This run uses the IHP SG13G2 PDK with a modified .lib file. The gates' delay, capacitance and power values were changed, so the results differ from those of the original IHP SG13G2. The other PDK files (.lef, .gds, wire RC) are unchanged.

==> config.mk <==
export PLATFORM = ihp-sg13g2
export DESIGN_NAME = wave_sequencer
export DESIGN_NICKNAME = d
export VERILOG_FILES = /design/src/rtl/wave_seq_pkg.sv /design/src/rtl/wave_seq_table.sv /design/src/rtl/wave_sequencer.sv
export SDC_FILE = /design/constraint.sdc
export NUM_CORES = 1
export LEC_CHECK = 0
export BUFFER_PORTS_ARGS = -buffer_cell sg13g2_buf_4
export CORE_ASPECT_RATIO = 0.8
export CORE_MARGIN = 20
export CORE_UTILIZATION = 55
export DETAILED_ROUTE_END_ITERATION = 6
export LIB_FILES = /design/modified/sg13g2_stdcell_typ_1p20V_25C.lib
export PLACE_DENSITY = 0.8
export SETUP_SLACK_MARGIN = 0.05
export SYNTH_ARGS = -nofsm -noshare
export SYNTH_HDL_FRONTEND = slang
export SYNTH_HIERARCHICAL = 1
export SYNTH_SLANG_ARGS = --single-unit
==> constraint.sdc <==
create_clock -name clk -period 2.8 [get_ports clk]
set_clock_uncertainty 0.15 [all_clocks]
set_input_delay 0.56 -clock clk [delete_from_list [all_inputs] [get_ports clk]]
set_output_delay 0.56 -clock clk [all_outputs]
set_load 0.02 [all_outputs]
==> src/rtl/wave_seq_pkg.sv <==
`default_nettype none
// ============================================================================
// wave_seq_pkg : shared state encoding, func codes and defaults for wave_sequencer
// Rev 1.0
// ============================================================================
package wave_seq_pkg;

  localparam int DEF_STEPS   = 8;
  localparam int DEF_DWELL_W = 16;

  typedef enum logic [1:0] {
    ST_IDLE  = 2'd0,
    ST_RUN   = 2'd1,
    ST_PAUSE = 2'd2,
    ST_DONE  = 2'd3
  } seq_state_e;

  localparam logic [2:0] FUNC_OFF     = 3'b000;
  localparam logic [2:0] FUNC_SINE    = 3'b001;
  localparam logic [2:0] FUNC_SQUARE  = 3'b010;
  localparam logic [2:0] FUNC_TRI     = 3'b011;
  localparam logic [2:0] FUNC_SAW_UP  = 3'b100;
  localparam logic [2:0] FUNC_SAW_DN  = 3'b101;
  localparam logic [2:0] FUNC_NOISE   = 3'b110;

endpackage
`default_nettype wire

==> src/rtl/wave_seq_table.sv <==
`default_nettype none
// ============================================================================
// wave_seq_table : STEPS x (func, dwell) register file, one write port, async read
// Rev 1.0
// ============================================================================
module wave_seq_table
  import wave_seq_pkg::*;
#(
  parameter int         STEPS    = DEF_STEPS,
  parameter int         DWELL_W  = DEF_DWELL_W,
  parameter logic [2:0] RST_FUNC = FUNC_OFF,
  localparam int        AW       = $clog2(STEPS)
) (
  input  logic               clk,
  input  logic               rst,
  input  logic               we_i,
  input  logic [AW-1:0]      waddr_i,
  input  logic [2:0]         wfunc_i,
  input  logic [DWELL_W-1:0] wdwell_i,
  input  logic [AW-1:0]      raddr_i,
  output logic [2:0]         rfunc_o,
  output logic [DWELL_W-1:0] rdwell_o
);

  logic [2:0]         func_q  [STEPS];
  logic [DWELL_W-1:0] dwell_q [STEPS];

  always_ff @(posedge clk) begin
    if (!rst) begin
      for (int i = 0; i < STEPS; i++) begin
        func_q[i]  <= RST_FUNC;
        dwell_q[i] <= '0;
      end
    end else if (we_i) begin
      func_q[waddr_i]  <= wfunc_i;
      dwell_q[waddr_i] <= wdwell_i;
    end
  end

  assign rfunc_o  = func_q[raddr_i];
  assign rdwell_o = dwell_q[raddr_i];

endmodule
`default_nettype wire

==> src/rtl/wave_sequencer.sv <==
`default_nettype none
// ============================================================================
// wave_sequencer : table-driven func-code step sequencer with dwell, pause, stop.
// Program looping is available only when WAVE_SEQ_LOOP_EN is defined. Rev 1.0
// ============================================================================
module wave_sequencer
  import wave_seq_pkg::*;
#(
  parameter int         STEPS     = DEF_STEPS,
  parameter int         DWELL_W   = DEF_DWELL_W,
  parameter logic [2:0] IDLE_FUNC = FUNC_OFF,
  localparam int        AW        = $clog2(STEPS)
) (
  input  logic               clk,
  input  logic               rst,
  input  logic               wr_en,
  input  logic [AW-1:0]      wr_addr,
  input  logic [2:0]         wr_func,
  input  logic [DWELL_W-1:0] wr_dwell,
  input  logic [AW-1:0]      last_step,
  input  logic               loop,
  input  logic               start,
  input  logic               stop,
  input  logic               pause,
  output logic [2:0]         func,
  output logic [AW-1:0]      step_idx,
  output logic               step_pulse,
  output logic               busy,
  output logic               done
);

  localparam logic [1:0] S_IDLE  = ST_IDLE;
  localparam logic [1:0] S_RUN   = ST_RUN;
  localparam logic [1:0] S_PAUSE = ST_PAUSE;
  localparam logic [1:0] S_DONE  = ST_DONE;

  logic [1:0]         state_q, state_d;
  logic [DWELL_W-1:0] cnt_q, cnt_d;
  logic [AW-1:0]      idx_q, idx_d;
  logic [AW-1:0]      last_q, last_d;
  logic               loop_q, loop_d;
  logic [2:0]         func_q, func_d;
  logic               pulse_q, pulse_d;
  logic               busy_q, busy_d;
  logic               done_q, done_d;

  logic               loop_in;
  logic               tbl_we;
  logic [AW-1:0]      rd_addr;
  logic [2:0]         rd_func;
  logic [DWELL_W-1:0] rd_dwell;

`ifdef WAVE_SEQ_LOOP_EN
  assign loop_in = loop;
`else
  assign loop_in = loop & 1'b0;
`endif

  // The table is frozen for the whole program, including the DONE cycle.
  assign tbl_we = wr_en && (state_q == S_IDLE);

  // Entry needed at the next boundary: 0 on start or wrap, otherwise the successor.
  always_comb begin
    if ((state_q == S_IDLE) || (idx_q >= last_q)) begin
      rd_addr = '0;
    end else begin
      rd_addr = idx_q + 1'b1;
    end
  end

  wave_seq_table #(
    .STEPS    (STEPS),
    .DWELL_W  (DWELL_W),
    .RST_FUNC (IDLE_FUNC)
  ) u_table (
    .clk      (clk),
    .rst      (rst),
    .we_i     (tbl_we),
    .waddr_i  (wr_addr),
    .wfunc_i  (wr_func),
    .wdwell_i (wr_dwell),
    .raddr_i  (rd_addr),
    .rfunc_o  (rd_func),
    .rdwell_o (rd_dwell)
  );

  always_comb begin
    state_d = state_q;
    cnt_d   = cnt_q;
    idx_d   = idx_q;
    last_d  = last_q;
    loop_d  = loop_q;
    func_d  = func_q;
    pulse_d = 1'b0;
    done_d  = 1'b0;
    case (state_q)
      S_IDLE: begin
        if (start && !stop) begin
          state_d = S_RUN;
          idx_d   = '0;
          func_d  = rd_func;
          cnt_d   = rd_dwell;
          pulse_d = 1'b1;
          last_d  = last_step;
          loop_d  = loop_in;
        end
      end
      S_RUN, S_PAUSE: begin
        // A released pause counts as a normal countdown cycle.
        if (stop) begin
          state_d = S_IDLE;
          func_d  = IDLE_FUNC;
          idx_d   = '0;
          cnt_d   = '0;
        end else if (pause) begin
          state_d = S_PAUSE;
        end else if (cnt_q != '0) begin
          state_d = S_RUN;
          cnt_d   = cnt_q - 1'b1;
        end else if ((idx_q < last_q) || loop_q) begin
          state_d = S_RUN;
          idx_d   = rd_addr;
          func_d  = rd_func;
          cnt_d   = rd_dwell;
          pulse_d = 1'b1;
        end else begin
          state_d = S_DONE;
          func_d  = IDLE_FUNC;
          done_d  = 1'b1;
        end
      end
      S_DONE: begin
        state_d = S_IDLE;
      end
      default: begin
        state_d = S_IDLE;
        func_d  = IDLE_FUNC;
      end
    endcase
  end

  assign busy_d = (state_d == S_RUN) || (state_d == S_PAUSE);

  always_ff @(posedge clk) begin
    if (!rst) begin
      state_q <= S_IDLE;
      cnt_q   <= '0;
      idx_q   <= '0;
      last_q  <= '0;
      loop_q  <= 1'b0;
      func_q  <= IDLE_FUNC;
      pulse_q <= 1'b0;
      busy_q  <= 1'b0;
      done_q  <= 1'b0;
    end else begin
      state_q <= state_d;
      cnt_q   <= cnt_d;
      idx_q   <= idx_d;
      last_q  <= last_d;
      loop_q  <= loop_d;
      func_q  <= func_d;
      pulse_q <= pulse_d;
      busy_q  <= busy_d;
      done_q  <= done_d;
    end
  end

  assign func       = func_q;
  assign step_idx   = idx_q;
  assign step_pulse = pulse_q;
  assign busy       = busy_q;
  assign done       = done_q;

endmodule
`default_nettype wire

==> ihp-sg13g2_excerpts/config.mk <==
# Some lines of ihp-sg13g2/config.mk
# A value set with ?= is a default, which the design's own settings replace.
export DONT_USE_CELLS += \
sg13g2_lgcp_1 \
sg13g2_sighold \
sg13g2_slgcp_1 \
sg13g2_dfrbp_2
export IO_PLACER_V ?= Metal2
export IO_PLACER_H ?= Metal3
export MIN_ROUTING_LAYER    ?= Metal2
export MAX_ROUTING_LAYER    ?= Metal5
==> ihp-sg13g2_excerpts/tech.lef <==
# Some lines of ihp-sg13g2/lef/sg13g2_tech.lef
LAYER Metal2
  TYPE ROUTING ;
  DIRECTION VERTICAL ;
  PITCH 0.48 ;
  WIDTH 0.20 ;
END Metal2
LAYER Metal3
  TYPE ROUTING ;
  DIRECTION HORIZONTAL ;
  PITCH 0.42 ;
  WIDTH 0.20 ;
END Metal3
LAYER Metal4
  TYPE ROUTING ;
  DIRECTION VERTICAL ;
  PITCH 0.48 ;
  WIDTH 0.20 ;
END Metal4
LAYER Metal5
  TYPE ROUTING ;
  DIRECTION HORIZONTAL ;
  PITCH 0.42 ;
  WIDTH 0.20 ;
END Metal5
# Some lines of ihp-sg13g2/lef/sg13g2_stdcell.lef
SITE CoreSite
  CLASS CORE ;
  SIZE 0.48 BY 3.78 ;
END CoreSite
==> ihp-sg13g2_excerpts/setRC.tcl <==
# Some lines of ihp-sg13g2/setRC.tcl
# kohm/um and pF/um, for estimates until the routed wires are extracted.
set_layer_rc -layer Metal2 -resistance 2.53519E-03 -capacitance 1.69121E-04
set_layer_rc -layer Metal3 -resistance 1.54329E-03 -capacitance 1.82832E-04
set_layer_rc -layer Metal4 -resistance 6.31424E-04 -capacitance 1.66454E-04
set_layer_rc -layer Metal5 -resistance 6.84051E-04 -capacitance 8.57431E-05
set_wire_rc -signal -resistance 2.07259E-03 -capacitance 1.73072E-04
set_wire_rc -clock -resistance 2.48603E-03 -capacitance 1.44812E-04
==> ihp-sg13g2_excerpts/modified/cells.lib <==
/* modified .lib (not the original values) */
/* Excerpt of the modified library that the flow read. Cells: for some kinds of gate, the type with
   the most instances after synthesis of the first run. Some cells of the worst setup path after
   synthesis of the first run are included. Delay tables are given for some arcs of that path, cut
   to the rows and columns near its slews and loads. Further tables are examples, with their first
   few index points only. Other cells, attributes and tables are omitted. */
/* /design/modified/sg13g2_stdcell_typ_1p20V_25C.lib (modified) */
library (sg13g2_stdcell_typ_1p20V_25C) {
  delay_model : table_lookup;
  capacitive_load_unit (1,pf);
  leakage_power_unit : "1pW";
  time_unit : "1ns";
  voltage_unit : "1V";
  input_threshold_pct_fall : 50;
  input_threshold_pct_rise : 50;
  nom_voltage : 1.2;
  output_threshold_pct_fall : 50;
  output_threshold_pct_rise : 50;
  slew_lower_threshold_pct_fall : 20;
  slew_lower_threshold_pct_rise : 20;
  slew_upper_threshold_pct_fall : 80;
  slew_upper_threshold_pct_rise : 80;
  power_lut_template (POWER_7x7ds1) {
    variable_1 : input_transition_time;
    variable_2 : total_output_net_capacitance;
  }
  lu_table_template (TIMING_DELAY_7x7ds1) {
    variable_1 : input_net_transition;
    variable_2 : total_output_net_capacitance;
  }
  power_lut_template (passive_POWER_7x1ds1) {
    variable_1 : input_transition_time;
  }
  cell (sg13g2_a21oi_1) {
    area : 9.072;
    cell_leakage_power : 103.029;
    pin (Y) {
      direction : "output";
      function : "!((A1*A2)+B1)";
      max_capacitance : 0.3;
      timing () {
        related_pin : "A1";
        timing_sense : negative_unate;
        timing_type : combinational;
        cell_fall (TIMING_DELAY_7x7ds1) {
          index_1 ("0.0186, 0.0966, 0.174");
          index_2 ("0.001, 0.0234");
          values ( \
            "0.0513334, 0.17456", \
            "0.0892224, 0.229173", \
            "0.112926, 0.277207" \
          );
        }
      }
    }
    pin (A1) {
      direction : "input";
      capacitance : 0.0029235;
      rise_capacitance : 0.00289634;
      fall_capacitance : 0.00295066;
    }
    pin (A2) {
      direction : "input";
      capacitance : 0.00295801;
      rise_capacitance : 0.00300295;
      fall_capacitance : 0.00291307;
    }
    pin (B1) {
      direction : "input";
      capacitance : 0.00279194;
      rise_capacitance : 0.00286034;
      fall_capacitance : 0.00272356;
    }
  }
  cell (sg13g2_and2_1) {
    area : 9.072;
    cell_leakage_power : 99.0792;
    pin (X) {
      direction : "output";
      function : "(A*B)";
      max_capacitance : 0.3;
      internal_power () {
        related_pin : "B";
        rise_power (POWER_7x7ds1) {
          index_1 ("0.0186, 0.0966");
          index_2 ("0.001, 0.0234");
          values ( \
            "0.0061981, 0.00651733", \
            "0.00600255, 0.00628832" \
          );
        }
      }
    }
    pin (A) {
      direction : "input";
      capacitance : 0.00221203;
      rise_capacitance : 0.0022136;
      fall_capacitance : 0.00221044;
    }
    pin (B) {
      direction : "input";
      capacitance : 0.00220642;
      rise_capacitance : 0.00225286;
      fall_capacitance : 0.00215998;
    }
  }
  cell (sg13g2_and4_1) {
    area : 14.5152;
    pin (X) {
      direction : "output";
      function : "(A*B*C*D)";
      max_capacitance : 0.3;
      timing () {
        related_pin : "B";
        timing_sense : positive_unate;
        timing_type : combinational;
        cell_fall (TIMING_DELAY_7x7ds1) {
          index_1 ("0.0186, 0.0966");
          index_2 ("0.001, 0.0234");
          values ( \
            "0.108372, 0.198925", \
            "0.167254, 0.25941" \
          );
        }
      }
    }
    pin (A) {
      direction : "input";
      capacitance : 0.0020617;
      rise_capacitance : 0.00205007;
      fall_capacitance : 0.00207333;
    }
    pin (B) {
      direction : "input";
      capacitance : 0.00217134;
      rise_capacitance : 0.00220133;
      fall_capacitance : 0.00214134;
    }
    pin (C) {
      direction : "input";
      capacitance : 0.00216734;
      rise_capacitance : 0.00220542;
      fall_capacitance : 0.00212925;
    }
    pin (D) {
      direction : "input";
      capacitance : 0.00217426;
      rise_capacitance : 0.00222056;
      fall_capacitance : 0.00212795;
    }
  }
  cell (sg13g2_buf_1) {
    area : 7.2576;
    cell_leakage_power : 98.1821;
    pin (X) {
      direction : "output";
      function : "A";
      max_capacitance : 0.3;
      timing () {
        related_pin : "A";
        timing_sense : positive_unate;
        timing_type : combinational;
        cell_rise (TIMING_DELAY_7x7ds1) {
          index_1 ("0.0186, 0.0966, 0.174");
          index_2 ("0.001, 0.0234");
          values ( \
            "0.0432398, 0.100324", \
            "0.0721876, 0.129828", \
            "0.0902956, 0.148578" \
          );
        }
      }
    }
    pin (A) {
      direction : "input";
      capacitance : 0.00185598;
      rise_capacitance : 0.00188004;
      fall_capacitance : 0.00183192;
    }
  }
  cell (sg13g2_dfrbpq_1) {
    area : 48.9888;
    cell_leakage_power : 454.359;
    pin (Q) {
      direction : "output";
      function : "IQ";
      max_capacitance : 0.3;
      timing () {
        related_pin : "CLK";
        timing_sense : non_unate;
        timing_type : rising_edge;
        cell_fall (TIMING_DELAY_7x7ds1) {
          index_1 ("0.0186, 0.0966");
          index_2 ("0.0234, 0.039");
          values ( \
            "0.313677, 0.365596", \
            "0.370279, 0.422404" \
          );
        }
      }
    }
    pin (CLK) {
      direction : "input";
      capacitance : 0.0025758;
      rise_capacitance : 0.0027615;
      fall_capacitance : 0.00235916;
      internal_power () {
        rise_power (passive_POWER_7x1ds1) {
          index_1 ("0.0186, 0.0966");
          values ( \
            "0.00751182, 0.00724914" \
          );
        }
      }
    }
    pin (D) {
      direction : "input";
      capacitance : 0.00132025;
      rise_capacitance : 0.00131086;
      fall_capacitance : 0.00132964;
    }
    pin (RESET_B) {
      direction : "input";
      capacitance : 0.00473059;
      rise_capacitance : 0.00473983;
      fall_capacitance : 0.00472289;
    }
    ff (IQ,IQN) {
      clear : "RESET_B'";
      clocked_on : "CLK";
      next_state : "D";
    }
  }
  cell (sg13g2_inv_1) {
    area : 5.4432;
    cell_leakage_power : 44.7323;
    pin (Y) {
      direction : "output";
      function : "!(A)";
      max_capacitance : 0.3;
      timing () {
        related_pin : "A";
        timing_sense : negative_unate;
        timing_type : combinational;
        cell_rise (TIMING_DELAY_7x7ds1) {
          index_1 ("0.0186, 0.0966, 0.174");
          index_2 ("0.001, 0.0234, 0.039");
          values ( \
            "0.0259115, 0.10697, 0.161453", \
            "0.0501901, 0.160498, 0.217151", \
            "0.0623187, 0.202898, 0.266159" \
          );
        }
      }
    }
    pin (A) {
      direction : "input";
      capacitance : 0.00246601;
      rise_capacitance : 0.00251051;
      fall_capacitance : 0.00242151;
    }
  }
  cell (sg13g2_mux2_1) {
    area : 18.144;
    cell_leakage_power : 157.657;
    pin (X) {
      direction : "output";
      function : "(!S*A0)+(S*A1)";
      max_capacitance : 0.3;
      timing () {
        related_pin : "A1";
        timing_sense : positive_unate;
        timing_type : combinational;
        cell_fall (TIMING_DELAY_7x7ds1) {
          index_1 ("0.0186, 0.0966");
          index_2 ("0.001, 0.0234");
          values ( \
            "0.115422, 0.204404", \
            "0.153123, 0.24328" \
          );
        }
      }
      internal_power () {
        related_pin : "S";
        rise_power (POWER_7x7ds1) {
          index_1 ("0.0186, 0.0966, 0.174");
          index_2 ("0.001, 0.0234, 0.039");
          values ( \
            "0.00771525, 0.00803876, 0.00806214", \
            "0.00763762, 0.00794472, 0.00799436", \
            "0.0076111, 0.00785802, 0.00791038" \
          );
        }
      }
    }
    pin (A0) {
      direction : "input";
      capacitance : 0.00197419;
      rise_capacitance : 0.00200434;
      fall_capacitance : 0.00194404;
    }
    pin (A1) {
      direction : "input";
      capacitance : 0.00204807;
      rise_capacitance : 0.0020781;
      fall_capacitance : 0.00201805;
    }
    pin (S) {
      direction : "input";
      capacitance : 0.00358572;
      rise_capacitance : 0.00361858;
      fall_capacitance : 0.00355286;
    }
  }
  cell (sg13g2_nand2_1) {
    area : 7.2576;
    cell_leakage_power : 39.8103;
    pin (Y) {
      direction : "output";
      function : "!(A*B)";
      max_capacitance : 0.3;
    }
    pin (A) {
      direction : "input";
      capacitance : 0.00227988;
      rise_capacitance : 0.00231284;
      fall_capacitance : 0.00224693;
    }
    pin (B) {
      direction : "input";
      capacitance : 0.00235271;
      rise_capacitance : 0.00244586;
      fall_capacitance : 0.00225956;
    }
  }
  cell (sg13g2_nand2b_1) {
    area : 9.072;
    pin (Y) {
      direction : "output";
      function : "!(!A_N*B)";
      max_capacitance : 0.3;
      timing () {
        related_pin : "A_N";
        timing_sense : positive_unate;
        timing_type : combinational;
        cell_rise (TIMING_DELAY_7x7ds1) {
          index_1 ("0.0966, 0.174");
          index_2 ("0.001, 0.0234");
          values ( \
            "0.115345, 0.204505", \
            "0.143741, 0.233716" \
          );
        }
      }
    }
    pin (A_N) {
      direction : "input";
      capacitance : 0.00177132;
      rise_capacitance : 0.00179496;
      fall_capacitance : 0.00174769;
    }
    pin (B) {
      direction : "input";
      capacitance : 0.00239004;
      rise_capacitance : 0.00248353;
      fall_capacitance : 0.00229656;
    }
  }
  cell (sg13g2_nor2_1) {
    area : 7.2576;
    cell_leakage_power : 61.3634;
    pin (Y) {
      direction : "output";
      function : "!(A+B)";
      max_capacitance : 0.3;
    }
    pin (A) {
      direction : "input";
      capacitance : 0.00276702;
      rise_capacitance : 0.00274108;
      fall_capacitance : 0.00279295;
    }
    pin (B) {
      direction : "input";
      capacitance : 0.00265634;
      rise_capacitance : 0.00272342;
      fall_capacitance : 0.00258926;
    }
  }
  cell (sg13g2_nor2b_1) {
    area : 9.072;
    pin (Y) {
      direction : "output";
      function : "!(A+!B_N)";
      max_capacitance : 0.3;
      timing () {
        related_pin : "B_N";
        timing_sense : positive_unate;
        timing_type : combinational;
        cell_fall (TIMING_DELAY_7x7ds1) {
          index_1 ("0.0186, 0.0966, 0.174");
          index_2 ("0.001, 0.0234");
          values ( \
            "0.0783752, 0.150182", \
            "0.122791, 0.196168", \
            "0.150362, 0.225044" \
          );
        }
      }
    }
    pin (A) {
      direction : "input";
      capacitance : 0.00266037;
      rise_capacitance : 0.00272762;
      fall_capacitance : 0.00259312;
    }
    pin (B_N) {
      direction : "input";
      capacitance : 0.002062;
      rise_capacitance : 0.00208948;
      fall_capacitance : 0.00203452;
    }
  }
  cell (sg13g2_o21ai_1) {
    area : 9.072;
    cell_leakage_power : 79.7832;
    pin (Y) {
      direction : "output";
      function : "!((A1+A2)*B1)";
      max_capacitance : 0.3;
      timing () {
        related_pin : "A1";
        timing_sense : negative_unate;
        timing_type : combinational;
        cell_rise (TIMING_DELAY_7x7ds1) {
          index_1 ("0.0186, 0.0966, 0.174");
          index_2 ("0.001, 0.0234");
          values ( \
            "0.0775361, 0.259407", \
            "0.110604, 0.296997", \
            "0.132105, 0.329167" \
          );
        }
      }
    }
    pin (A1) {
      direction : "input";
      capacitance : 0.00252866;
      rise_capacitance : 0.00259813;
      fall_capacitance : 0.00245919;
    }
    pin (A2) {
      direction : "input";
      capacitance : 0.00250545;
      rise_capacitance : 0.00264566;
      fall_capacitance : 0.00236525;
    }
    pin (B1) {
      direction : "input";
      capacitance : 0.00240722;
      rise_capacitance : 0.00247472;
      fall_capacitance : 0.00233973;
    }
  }
  cell (sg13g2_or2_1) {
    area : 9.072;
    cell_leakage_power : 50.5538;
    pin (X) {
      direction : "output";
      function : "(A+B)";
      max_capacitance : 0.3;
      timing () {
        related_pin : "A";
        timing_sense : positive_unate;
        timing_type : combinational;
        cell_rise (TIMING_DELAY_7x7ds1) {
          index_1 ("0.0186, 0.0966");
          index_2 ("0.001, 0.0234, 0.039");
          values ( \
            "0.0479117, 0.10399, 0.140908", \
            "0.0795008, 0.136024, 0.172987" \
          );
        }
      }
    }
    pin (A) {
      direction : "input";
      capacitance : 0.00249344;
      rise_capacitance : 0.00248389;
      fall_capacitance : 0.00250297;
    }
    pin (B) {
      direction : "input";
      capacitance : 0.00232009;
      rise_capacitance : 0.00237245;
      fall_capacitance : 0.00226772;
    }
  }
  cell (sg13g2_tiehi) {
    area : 7.2576;
    cell_leakage_power : 45.8722;
    pin (L_HI) {
      direction : "output";
      function : "1";
    }
  }
  cell (sg13g2_xnor2_1) {
    area : 14.5152;
    cell_leakage_power : 95.4358;
    pin (Y) {
      direction : "output";
      function : "!(A^B)";
      max_capacitance : 0.3;
      timing () {
        related_pin : "A";
        timing_sense : non_unate;
        timing_type : combinational;
        cell_rise (TIMING_DELAY_7x7ds1) {
          index_1 ("0.0186, 0.0966");
          index_2 ("0.001, 0.0234, 0.039");
          values ( \
            "0.0685391, 0.234883, 0.348197", \
            "0.103242, 0.275415, 0.389188" \
          );
        }
      }
    }
    pin (A) {
      direction : "input";
      capacitance : 0.00466609;
      rise_capacitance : 0.00469363;
      fall_capacitance : 0.00463854;
    }
    pin (B) {
      direction : "input";
      capacitance : 0.0042233;
      rise_capacitance : 0.00424098;
      fall_capacitance : 0.00420562;
    }
  }
}
The following results are with the modified .lib, not the original.
Cells and area after synthesis of the first run, for the excerpt's cell types
- instances and area (cell ; count ; total area (um^2)):
    dfrbpq_1 ; 182 ; 8916.0
    mux2_1 ; 174 ; 3157.1
    and2_1 ; 164 ; 1487.8
    buf_1 ; 54 ; 391.9
    o21ai_1 ; 42 ; 381.0
    a21oi_1 ; 27 ; 244.9
    nor2_1 ; 24 ; 174.2
    inv_1 ; 19 ; 103.4
    nand2_1 ; 14 ; 101.6
    nand2b_1 ; 7 ; 63.5
    nor2b_1 ; 4 ; 36.3
    or2_1 ; 3 ; 27.2
    xnor2_1 ; 2 ; 29.0
    tiehi ; 2 ; 14.5
    and4_1 ; 1 ; 14.5
    other types (21) ; 129 ; 2676.0
    all cells ; 848 ; 17819.0

Slew, load and delay along the worst setup path after synthesis of the first run
Ideal clock, no wire load.
- path type: reg-to-reg
- launch clock arrival: 0.0000 ns
- arc by arc (cell ; pins ; edge in and out ; input transition (ns) ; load (pF) ; cell delay (ns)):
    dfrbpq_1 ; CLK->Q ; rise->fall ; 0.0000 ; 0.0308 ; 0.3249
    nor2b_1 ; B_N->Y ; fall->fall ; 0.1512 ; 0.0052 ; 0.1560
    nor4_1 ; C->Y ; fall->rise ; 0.0449 ; 0.0105 ; 0.2918
    nor2_1 ; A->Y ; rise->fall ; 0.3134 ; 0.0187 ; 0.2409
    nor3_1 ; A->Y ; fall->rise ; 0.1696 ; 0.0042 ; 0.1945
    buf_1 ; A->X ; rise->rise ; 0.1345 ; 0.0041 ; 0.0890
    buf_2 ; A->X ; rise->rise ; 0.0274 ; 0.0622 ; 0.1323
    buf_4 ; A->X ; rise->rise ; 0.1176 ; 0.0698 ; 0.1550
    mux4_1 ; S0->X ; rise->fall ; 0.0751 ; 0.0020 ; 0.2703
    mux2_1 ; A1->X ; fall->fall ; 0.0424 ; 0.0050 ; 0.1430
    and4_1 ; B->X ; fall->fall ; 0.0493 ; 0.0027 ; 0.1384
    a221oi_1 ; C1->Y ; fall->rise ; 0.0373 ; 0.0018 ; 0.0957
    nand2b_1 ; A_N->Y ; rise->rise ; 0.1279 ; 0.0029 ; 0.1344
    a21oi_1 ; A1->Y ; rise->fall ; 0.0631 ; 0.0013 ; 0.0749
- arrival: 2.4412 ns
- data required time: 2.4571 ns
- slack: 0.0159 ns

The following results are with the modified .lib, not the original.
==> out/qor.yml, run 1 <==
grt_antenna_before_repair: 0
via_per_inst: 5.882
violations: "max-fanout violations"
hold_viol_final: 0
cts.sink_count: 182
syn_area_per_cell_sq_um: 21.01
seqPwrFrac: 0.529
grt_pass1_wl_microns: 49760
place_area_sq_um: 19540
timing.critical_path.buf_inv: 4
yosys_warnings: 4
wl_microns: 32030
grt_max_degree: 17
top_layer: "Metal4"
cts-htree-levels: 5
min_from: "cnt_q[5]$_SDFFE_PN0P_"
final_area_sq_um: 21130
drtPass1Iterations: 6
ctsHoldBuffers: 0
gp_congestion: 0.4989
fin_tns_setup_ps: 0
stdcell_count: 1140
clock.fmax_ghz: 0.3800
crit_chain: "nor2b_1 > nor4_2 > nor2_2 > buf_1 > nor3_1 > buf_2 > buf_1 > buf_2 > mux4_1 > mux2_1 > o21ai_1 > nor3_1 > or2_1"
cpLargestDelayFamily: "simple AND/OR/NAND/NOR gates"
worst_pin_slew_ps: 502.5
p_per_area_nw_per_um2: 220.5
clk_latency_ps: 300
rrSetupSlack_ps: 170
core_area_sq_um: 31100
ys_types: 36
drv_cap: 0
yosysTopAreaCellShare: 0.5004
synth_seq_area_share: 0.5004
track_usage: 0.08911
chipHeight_microns: 201.0
ir_drop_mv: 5.952
slew_viol_final: 0
drive_gt1_frac: 0.09649
drv_fanout: 1
synthTopCellsByArea: "dfrbpq_1, mux2_1, and2_1"
slowest_stage: "dfrbpq_1"
fin_crit_sh: 0.9400
status: "finished, violations left"
p_sw_frac: 0.2054
final-seq-area_sq_um: 8916
hold_path_depth: 2
final_nets: 1164
p_leak_nw: 608.3
slew_headroom: 0.7996
row_count: 41
setup_viol_count_final: 0
required_ps: 2780
grt-ovfl-total: 0
fin_crit_ps: 2632
r2r-end: "cnt_q[1]$_SDFFE_PN0P_"
wl_metal3_microns: 14390
wl_metal4_microns: 545
rsz0062_at_grt: "yes"
hp-class: "flop to flop"
grt_pass1_vias: 7183
critPathCaptureType: "flop"
place.port_buffers: 39
combPwrFrac: 0.059
path_clk_slew_ps: 30
dieArea_sq_um: 48490
die_x_microns: 241.2
intPower_mw: 3.702
via_count: 6706
drt-metal2-wl_microns: 17100
drtAntennaViolNets: 0
wire_per_inst_microns: 28.10
initialDrtViolationCount: 269
cts_tree: "built"
cp_max_fo: 8
area_growth_pct: 18.58
numCtsBuffers: 49
ys_ff_latch: 182
cts-root-buf: "buf_8"
cp-start-kind: "flop"
p_sw_mw: 0.9573
worst-r2r-cell-count: 13
remaining_drc_errors: 0
timing.rr.start: "step_idx[1]$_SDFFE_PN0P_"
dpl.hpwl_microns: 22920
fill_cells: 1388
start_util: 0.5731
diodes: 0
clock_path_buffers: 3
cp.arrival_ps: 2610
yosysTopAreaCell: "dfrbpq_1"
whs_ps: 315.7
multiInputGateArea_sq_um: 7971
synth_area_sq_um: 17820
dp_cells: 1080
slowest_delay_ps: 320
power.share.clock: 0.412
post-route-util: 0.6795
nWellTaps: 0
criticalPathCategory: "flop to flop"
cp_num_cells: 13
ioPinCount: 41
worstHoldEndpoint: "cnt_q[5]$_SDFFE_PN0P_"
synth_cells: 848
[logic make-up after synthesis]
| logic type | Yosys count | synth area share |
|---|---|---|
| and+or+nand+nor | 267 | 0.1384 |
| muxes | 212 | 0.2584 |
| DFF | 182 | 0.5004 |
| buffers and inverters | 96 | 0.05234 |
| AOI/OAI and AO/OA | 85 | 0.04642 |
| xor gates and xnor gates | 4 | 0.003258 |
| other | 2 | 0.0008146 |
[sequential cells by signal, indices dropped and copies added (netlist names)]
| signal | count |
|---|---|
| func | 3 |
| cnt_q | 16 |
| done | 1 |
| state_q | 2 |
| busy | 1 |
| step_pulse | 1 |
| u_table/func_q | 24 |
| step_idx | 3 |
| u_table/dwell_q | 128 |
| last_q | 3 |
[metrics by stage]
| stage | setup slack (ps) | power [mW] |
|---|---|---|
| after floorplan | 165.3 | 2.662 |
| after global placement | 162.2 | 2.738 |
| after detailed placement | 117.4 | 2.745 |
| after CTS | 78.27 | 4.662 |
| after global routing | 22.53 | 4.821 |
| final | 168.1 | 4.660 |
[worst max path at each step]
stage,start,end
floorplan,step_idx[2]$_SDFFE_PN0P_,cnt_q[2]$_SDFFE_PN0P_
global placement,step_idx[1]$_SDFFE_PN0P_,cnt_q[1]$_SDFFE_PN0P_
detailed placement,step_idx[1]$_SDFFE_PN0P_,cnt_q[1]$_SDFFE_PN0P_
CTS,step_idx[1]$_SDFFE_PN0P_,cnt_q[1]$_SDFFE_PN0P_
global route,step_idx[1]$_SDFFE_PN0P_,cnt_q[1]$_SDFFE_PN0P_
finish,step_idx[1]$_SDFFE_PN0P_,cnt_q[1]$_SDFFE_PN0P_
[cell type report]
| class | count | area share |
|---|---|---|
| timing repair buffer | 130 | 0.05968 |
| clock buffer | 49 | 0.07118 |
| multi-input combinational | 568 | 0.3772 |
| sequential | 182 | 0.4219 |
| tie | 182 | 0.06251 |
| inverter | 19 | 0.004894 |
| clock inverter | 10 | 0.002576 |
[per-layer routing]
metal,vias to the layer above,GRT usage
Metal1,3545,-
Metal5,-,0
Metal4,0,0.0003674
Metal3,84,0.1439
Metal2,3077,0.2214
[cell usage in the layout (no fill, tap or decap), types with 2 or more instances in the layout]
master | Yosys | layout
a21o_1 | 5 | 5
a21oi_1 | 27 | 27
a221oi_1 | 4 | 4
a22oi_1 | 6 | 6
and2_1 | 164 | 164
and3_1 | 3 | 3
buf_1 | 54 | 78
buf_16 | 3 | 16
buf_2 | 8 | 11
buf_4 | 6 | 41
buf_8 | 6 | 33
dfrbpq_1 | 182 | 182
inv_1 | 19 | 29
mux2_1 | 174 | 174
mux4_1 | 38 | 38
nand2_1 | 14 | 14
nand2b_1 | 7 | 7
nand3_1 | 11 | 11
nand3b_1 | 3 | 3
nand4_1 | 5 | 5
nor2_1 | 24 | 23
nor2_2 | 1 | 2
nor2b_1 | 4 | 4
nor3_1 | 15 | 15
nor3_2 | 2 | 2
nor4_1 | 4 | 3
nor4_2 | 3 | 4
o21ai_1 | 42 | 42
or2_1 | 3 | 3
or4_1 | 2 | 2
tiehi | 2 | 182
xnor2_1 | 2 | 2
xor2_1 | 2 | 2
[Yosys cell counts]
cell type and number:
mux2_1 174, nor3_1 15, nand4_1 5, and2_1 164
dfrbpq_1 182, buf_4 6, a21o_1 5, and3_1 3
a21oi_1 27, nor4_2 3, a221oi_1 4, or4_1 2
buf_1 54, nor2_1 24, buf_2 8, nand3_1 11
nand3b_1 3, a22oi_1 6, nor2b_1 4, or2_1 3
tiehi 2, xnor2_1 2, buf_16 3, and4_1 1
nand2_1 14, inv_1 19, or3_1 1, buf_8 6
nor2_2 1, a21oi_2 1, nand2b_1 7, nor3_2 2
nor4_1 4, xor2_1 2, o21ai_1 42, mux4_1 38
[power by group through the flow]
| stage | Sequential [mW] | Combinational, mW | Clock, mW |
|---|---|---|---|
| finish | 2.46 | 0.275 | 1.92 |
| global route | 2.47 | 0.307 | 2.05 |
| CTS | 2.46 | 0.267 | 1.93 |
| detailed placement | 2.48 | 0.264 | 0 |
| global placement | 2.48 | 0.258 | 0 |
| floorplan | 2.48 | 0.187 | 0 |
[worst register-to-register path, stage delays in order, from the launching register on]
cell	delay, ps
dfrbpq_1	320
nor2b_1	150
nor4_2	260
nor2_2	110
buf_1	120
nor3_1	170
buf_2	160
buf_1	130
buf_2	160
mux4_1	190
mux2_1	220
o21ai_1	150
nor3_1	80
or2_1	100
[what timing repair did]
action / 4_1_cts / 5_1_grt
setup buffers: 0 / 1
hold endpoints to repair: 0 / 0
resized for setup: 0 / 9
setup endpoints to repair: 0 / 15
Note: power is estimated with default switching activity, not from simulation.
==> inputs of run 2 (changes only) <==
--- a/config.mk
+++ b/config.mk
@@ -11,7 +11,7 @@
 export CORE_UTILIZATION = 55
 export DETAILED_ROUTE_END_ITERATION = 6
 export LIB_FILES = /design/modified/sg13g2_stdcell_typ_1p20V_25C.lib
-export PLACE_DENSITY = 0.8
+export PLACE_DENSITY = 0.77
 export SETUP_SLACK_MARGIN = 0.05
 export SYNTH_ARGS = -nofsm -noshare
 export SYNTH_HDL_FRONTEND = slang
==> constraint.sdc (replaced) <==
create_clock -name clk -period 3.3 [get_ports clk]
set_clock_uncertainty 0.15 [all_clocks]
set_input_delay 0.66 -clock clk [delete_from_list [all_inputs] [get_ports clk]]
set_output_delay 0.66 -clock clk [all_outputs]
set_load 0.02 [all_outputs]
The following results are with the modified .lib, not the original.
==> run 2 against run 1 <==
- the flow still finishes with violations (max-fanout violations)
- hold slack gained 9.4 ps
- highest routed layer is now Metal5
- via count shrank 1.4%
- first-iteration DRC count rose by 33%
==> out/qor.yml, run 2 (synthesis results as in run 1) <==
row_count: 41  # unchanged
ioPinCount: 41  # unchanged
cts-htree-levels: 5  # unchanged
cts_tree: "built"  # unchanged
min_from: "cnt_q[3]$_SDFFE_PN0P_"  # was cnt_q[5]$_SDFFE_PN0P_
grt_pass1_wl_microns: 48080  # was 49,760 microns
initialDrtViolationCount: 357  # was 269
area_growth_pct: 18.06  # was 18.58%
seqPwrFrac: 0.530  # was 0.529
hold_path_depth: 2  # unchanged
ctsResizeCount: 0  # unchanged
via_count: 6609  # was 6,706
slew_headroom: 0.7815  # was 0.7996
drv_cap: 0  # unchanged
hp-class: "flop to flop"  # unchanged
combPwrFrac: 0.058  # was 0.059
fin_crit_ps: 3006  # was 2632 ps
slew_viol_final: 0  # unchanged
grt_pass1_vias: 7001  # was 7,183
dieArea_sq_um: 48490  # unchanged
p_sw_mw: 0.8061  # was 0.9573 mW
remaining_drc_errors: 0  # unchanged
intPower_mw: 3.140  # was 3.702 mW
place.port_buffers: 39  # unchanged
numCtsBuffers: 49  # unchanged
dp_cells: 1074  # was 1,080
grt-ovfl-total: 0  # unchanged
cts.sink_count: 182  # unchanged
wl_metal4_microns: 409  # was 545 microns
p_per_area_nw_per_um2: 187.6  # was 220.5 nW/um^2
fin_tns_setup_ps: 0  # unchanged
clock_path_buffers: 3  # unchanged
r2r-end: "cnt_q[0]$_SDFFE_PN0P_"  # was cnt_q[1]$_SDFFE_PN0P_
grt_antenna_before_repair: 0  # unchanged
largest-register: "u_table/dwell_q"  # unchanged
status: "finished, violations left"  # unchanged
path_clk_slew_ps: 30  # about the same
largestRegisters: "u_table/dwell_q: 128 flops, u_table/func_q: 24 flops, cnt_q: 16 flops"  # unchanged
grt_max_degree: 17  # unchanged
dpl.hpwl_microns: 22470  # was 22,920 microns
worst_pin_slew_ps: 547.9  # was 502.5 ps
start_util: 0.5731  # unchanged
cp.arrival_ps: 2950  # was 2610 ps
diodes: 0  # unchanged
nWellTaps: 0  # unchanged
largest_register_ffs: 128  # unchanged
track_usage: 0.08615  # was 0.08911
hold_viol_final: 0  # unchanged
wire_per_inst_microns: 27.27  # was 28.10 microns
via_per_inst: 5.833  # was 5.882
clk_latency_ps: 300  # about the same
ir_drop_mv: 3.542  # was 5.952 mV
cp-start-kind: "flop"  # unchanged
wl_metal3_microns: 14020  # was 14,390 microns
worst-r2r-cell-count: 12  # was 13
final_nets: 1157  # was 1,164
core_area_sq_um: 31100  # unchanged
critPathCaptureType: "flop"  # unchanged
power.share.clock: 0.413  # was 0.412
gp_congestion: 0.4828  # was 0.4989
ctsHoldBuffers: 0  # unchanged
cp_max_fo: 7  # was 8
worstHoldEndpoint: "cnt_q[3]$_SDFFE_PN0P_"  # was cnt_q[5]$_SDFFE_PN0P_
drive_gt1_frac: 0.08738  # was 0.09649
timing.rr.start: "step_idx[2]$_SDFFE_PN0P_"  # was step_idx[1]$_SDFFE_PN0P_
stdcell_count: 1133  # was 1,140
postCtsSetupBuffers: 0  # unchanged
rsz0062_at_grt: "no"  # was yes
required_ps: 3240  # was 2780 ps
criticalPathCategory: "flop to flop"  # unchanged
die_x_microns: 241.2  # unchanged
chipHeight_microns: 201.0  # unchanged
wl_microns: 30900  # was 32,030 microns
clock.fmax_ghz: 0.3326  # was 0.3800 GHz
p_leak_nw: 612.9  # was 608.3 nW
violations: "max-fanout violations"  # unchanged
whs_ps: 325.0  # was 315.7 ps
p_sw_frac: 0.2043  # was 0.2054
post-route-util: 0.6766  # was 0.6795
cts-root-buf: "buf_8"  # unchanged
fin_crit_sh: 0.9110  # was 0.9400
setup_viol_count_final: 0  # unchanged
drv_fanout: 1  # unchanged
fill_cells: 1388  # unchanged
rrSetupSlack_ps: 290  # was 170 ps
drt-metal2-wl_microns: 16440  # was 17,100 microns
drtAntennaViolNets: 0  # unchanged
most-common-layout-cells: "dfrbpq_1, tiehi, mux2_1"  # unchanged
drtPass1Iterations: 4  # was 6
## run 2: critical path, cell delays in order, from the launching register on
cell and delay [ps]:
dfrbpq_1 300, nor2b_1 140, nor4_1 350, nor2_1 130, buf_1 140, nor3_1 160, buf_1 170, buf_1 190
buf_1 260, mux4_1 350, mux2_1 220, a22oi_1 130, a21oi_1 110
## run 2: worst max-delay path by stage
stage                                  start                      to  slack [ps]  depth (start not counted)
finish              step_idx[2]$_SDFFE_PN0P_   cnt_q[0]$_SDFFE_PN0P_         290                         12
global route        step_idx[2]$_SDFFE_PN0P_   cnt_q[0]$_SDFFE_PN0P_          60                         12
CTS                 step_idx[2]$_SDFFE_PN0P_  cnt_q[14]$_SDFFE_PN0P_         290                         13
detailed placement  step_idx[2]$_SDFFE_PN0P_  cnt_q[14]$_SDFFE_PN0P_         320                         13
global placement    step_idx[2]$_SDFFE_PN0P_   cnt_q[0]$_SDFFE_PN0P_         350                         12
floorplan           step_idx[2]$_SDFFE_PN0P_   cnt_q[2]$_SDFFE_PN0P_         520                         13
## run 2: per-layer routing
metal / GRT usage / vias up / share of wire
Metal5: 0 / - / 0.0011
Metal2: 0.2105 / 2969 / 0.53
Metal1: - / 3542 / -
Metal3: 0.1421 / 96 / 0.45
Metal4: 0 / 2 / 0.013
## run 2: area by class of cell
cell class	instances	area, sq um	share of cell area
clock inverter	10	54.43	0.002587
tie	182	1321	0.06279
multi-input combinational	568	7956	0.3782
timing repair buffer	123	1183	0.05623
inverter	19	103.4	0.004916
sequential	182	8916	0.4238
clock buffer	49	1504	0.07150
## run 2: power groups by stage
| stage | logic (mW) | clock network [mW] | registers (mW) |
|---|---|---|---|
| floorplan | 0.158 | 0 | 2.10 |
| CTS | 0.223 | 1.65 | 2.09 |
| finish | 0.229 | 1.63 | 2.09 |
| detailed placement | 0.220 | 0 | 2.10 |
| global route | 0.255 | 1.74 | 2.09 |
| global placement | 0.217 | 0 | 2.10 |
## run 2: stage by stage
stage	total power, mW	setup WS [ps]	instance area [sq um]
6_report	3.947	293.7	21040
5_1_grt	4.092	55.51	21040
4_1_cts	3.960	292.6	21040
3_5_place_dp	2.325	315.8	19480
3_3_place_gp	2.321	353.7	19480
2_1_floorplan	2.258	515.9	19130
==> inputs of run 3 (changes only) <==
--- a/config.mk
+++ b/config.mk
@@ -8,11 +8,12 @@
 export BUFFER_PORTS_ARGS = -buffer_cell sg13g2_buf_4
 export CORE_ASPECT_RATIO = 0.8
 export CORE_MARGIN = 20
-export CORE_UTILIZATION = 55
+export CORE_UTILIZATION = 53
 export DETAILED_ROUTE_END_ITERATION = 6
 export LIB_FILES = /design/modified/sg13g2_stdcell_typ_1p20V_25C.lib
-export PLACE_DENSITY = 0.77
+export PLACE_DENSITY = 0.74
 export SETUP_SLACK_MARGIN = 0.05
+export SKIP_CTS_REPAIR_TIMING = 1
 export SYNTH_ARGS = -nofsm -noshare
 export SYNTH_HDL_FRONTEND = slang
 export SYNTH_HIERARCHICAL = 1
==> constraint.sdc (replaced) <==
create_clock -name clk -period 3.31 [get_ports clk]
set_clock_uncertainty 0.15 [all_clocks]
set_input_delay 0.662 -clock clk [delete_from_list [all_inputs] [get_ports clk]]
set_output_delay 0.662 -clock clk [all_outputs]
set_load 0.02 [all_outputs]
The following results are with the modified .lib, not the original.
==> run 3 against run 2 <==
- the flow still finishes with violations (max-fanout violations)
- sequential power hardly changed
- clock power about the same
- non-clock buffer count increased by 2
==> out/qor.yml, run 3 (synthesis results as in run 1) <==
r2r-end: "cnt_q[13]$_SDFFE_PN0P_"  # was cnt_q[0]$_SDFFE_PN0P_
ir_drop_mv: 1.896  # was 3.542 mV
fin_crit_ps: 2976  # was 3006 ps
violations: "max-fanout violations"  # unchanged
initialDrtViolationCount: 296  # was 357
drtPass1Iterations: 4  # unchanged
final_nets: 1159  # was 1,157
clock_path_buffers: 3  # unchanged
grt_max_degree: 17  # unchanged
row_count: 42  # was 41
numCtsBuffers: 49  # unchanged
wl_microns: 31670  # was 30,900 microns
slowest_delay_ps: 400  # was 350 ps
drtAntennaViolNets: 0  # unchanged
fin_crit_sh: 0.8991  # was 0.9110
worst_pin_slew_ps: 627.0  # was 547.9 ps
cp-start-kind: "flop"  # unchanged
clk_latency_ps: 290  # was 300 ps
via_per_inst: 5.814  # was 5.833
grt_antenna_before_repair: 0  # unchanged
grt_pass1_wl_microns: 49170  # was 48,080 microns
cp.arrival_ps: 2930  # was 2950 ps
wire_per_inst_microns: 27.90  # was 27.27 microns
slew_headroom: 0.7499  # was 0.7815
path_clk_slew_ps: 20  # was 30 ps
cts-root-buf: "buf_8"  # unchanged
critPathCaptureType: "flop"  # unchanged
worstHoldEndpoint: "cnt_q[3]$_SDFFE_PN0P_"  # unchanged
p_per_area_nw_per_um2: 186.9  # was 187.6 nW/um^2
largest-register: "u_table/dwell_q"  # unchanged
nWellTaps: 0  # unchanged
multiInputGateArea_sq_um: 7956  # unchanged
gp_congestion: 0.4887  # was 0.4828
crit_chain: "nor2b_1 > nor4_1 > nor2_1 > nor3_1 > buf_2 > buf_2 > mux4_1 > mux2_1 > inv_1 > a22oi_1 > a22oi_1 > nor2_1"  # was nor2b_1 > nor4_1 > nor2_1 > buf_1 > nor3_1 > buf_1 > buf_1 > buf_1 > mux4_1 > mux2_1 > a22oi_1 > a21oi_1
most-common-layout-cells: "dfrbpq_1, tiehi, mux2_1"  # unchanged
whs_ps: 323.5  # was 325.0 ps
area_growth_pct: 18.21  # was 18.06%
dieArea_sq_um: 49980  # was 48,490 sq um
final-seq-area_sq_um: 8916  # unchanged
place_area_sq_um: 19500  # was 19,480 sq um
grt_pass1_vias: 7191  # was 7,001
dp_cells: 1076  # was 1,074
remaining_drc_errors: 0  # unchanged
largestRegisters: "u_table/dwell_q: 128 flops, u_table/func_q: 24 flops, cnt_q: 16 flops"  # unchanged
rsz0062_at_grt: "no"  # unchanged
required_ps: 3270  # was 3240 ps
setup_viol_count_final: 0  # unchanged
hp-class: "flop to flop"  # unchanged
cts-htree-levels: 5  # unchanged
largest_register_ffs: 128  # unchanged
p_leak_nw: 673.2  # was 612.9 nW
clock.fmax_ghz: 0.3360  # was 0.3326 GHz
track_usage: 0.08443  # was 0.08615
cp_max_fo: 8  # was 7
drv_fanout: 1  # unchanged
place.port_buffers: 39  # unchanged
dpl.hpwl_microns: 22980  # was 22,470 microns
rrSetupSlack_ps: 330  # was 290 ps
die_x_microns: 245.0  # was 241.2 microns
fin_tns_setup_ps: 0  # unchanged
diodes: 0  # unchanged
hold_viol_final: 0  # unchanged
ioPinCount: 41  # unchanged
hold_path_depth: 2  # unchanged
drive_gt1_frac: 0.09251  # was 0.08738
drv_cap: 0  # unchanged
start_util: 0.5489  # was 0.5731
chipHeight_microns: 204  # was 201.0 microns
cts.sink_count: 182  # unchanged
criticalPathCategory: "flop to flop"  # unchanged
slew_viol_final: 0  # unchanged
cts_tree: "built"  # unchanged
core_area_sq_um: 32460  # was 31,100 sq um
grt-ovfl-total: 0  # unchanged
fill_cells: 1545  # was 1,388
slowest_stage: "nor3_1"  # was nor4_1
stdcell_count: 1135  # was 1,133
worst-r2r-cell-count: 12  # unchanged
timing.rr.start: "step_idx[2]$_SDFFE_PN0P_"  # unchanged
min_from: "cnt_q[3]$_SDFFE_PN0P_"  # unchanged
final_area_sq_um: 21060  # was 21,040 sq um
via_count: 6599  # was 6,609
status: "finished, violations left"  # unchanged
## run 3: critical path, delay by kind of cell (launching register included)
| family | cells | cell delay [ps] |
|---|---|---|
| AND/OR/NAND/NOR | 5 | 1120 |
| buffers and inverters | 3 | 510 |
| multiplexers | 2 | 480 |
| flip-flops | 1 | 310 |
| AO/OA/AOI/OAI | 2 | 230 |
## run 3: layer usage
| metal | wire length [microns] | vias up | global-route usage |
|---|---|---|---|
| Metal1 | - | 3537 | - |
| Metal5 | 0 | - | 0 |
| Metal4 | 458 | 0 | 0.0004390 |
| Metal2 | 16310 | 2982 | 0.1946 |
| Metal3 | 14900 | 80 | 0.1475 |
## run 3: cell type report
type / count / area share
Tie cell: 182 / 0.06271
Multi-Input combinational cell: 568 / 0.3777
Sequential cell: 182 / 0.4233
Clock buffer: 49 / 0.07141
Inverter: 19 / 0.004910
Clock inverter: 10 / 0.002584
Timing Repair Buffer: 125 / 0.05737
## run 3: worst max path at each step
stage	startpoint	slack (ps)	to	depth (start not counted)
final	step_idx[2]$_SDFFE_PN0P_	330	cnt_q[13]$_SDFFE_PN0P_	12
after global routing	step_idx[2]$_SDFFE_PN0P_	60	cnt_q[13]$_SDFFE_PN0P_	12
after CTS	step_idx[2]$_SDFFE_PN0P_	280	cnt_q[13]$_SDFFE_PN0P_	12
after detailed placement	step_idx[2]$_SDFFE_PN0P_	310	cnt_q[13]$_SDFFE_PN0P_	12
after global placement	step_idx[2]$_SDFFE_PN0P_	370	cnt_q[13]$_SDFFE_PN0P_	12
after floorplan	step_idx[2]$_SDFFE_PN0P_	530	cnt_q[2]$_SDFFE_PN0P_	13
## run 3: per-stage QoR
stage          setup WS [ps]  power [mW]  utilization
2_1_floorplan          525.9       2.251            -
3_3_place_gp           368.6       2.318       0.6008
3_5_place_dp           311.5       2.321       0.6008
4_1_cts                282.3       3.946       0.6488
5_1_grt                60.02       4.076       0.6488
6_report               333.9       3.937       0.6488
## run 3: power by group
group,switching [mW],internal [mW],total [mW]
Clock,0.644,0.979,1.62
Combinational,0.147,0.0824,0.230
Sequential,0.0155,2.07,2.08
Total,0.806,3.13,3.94
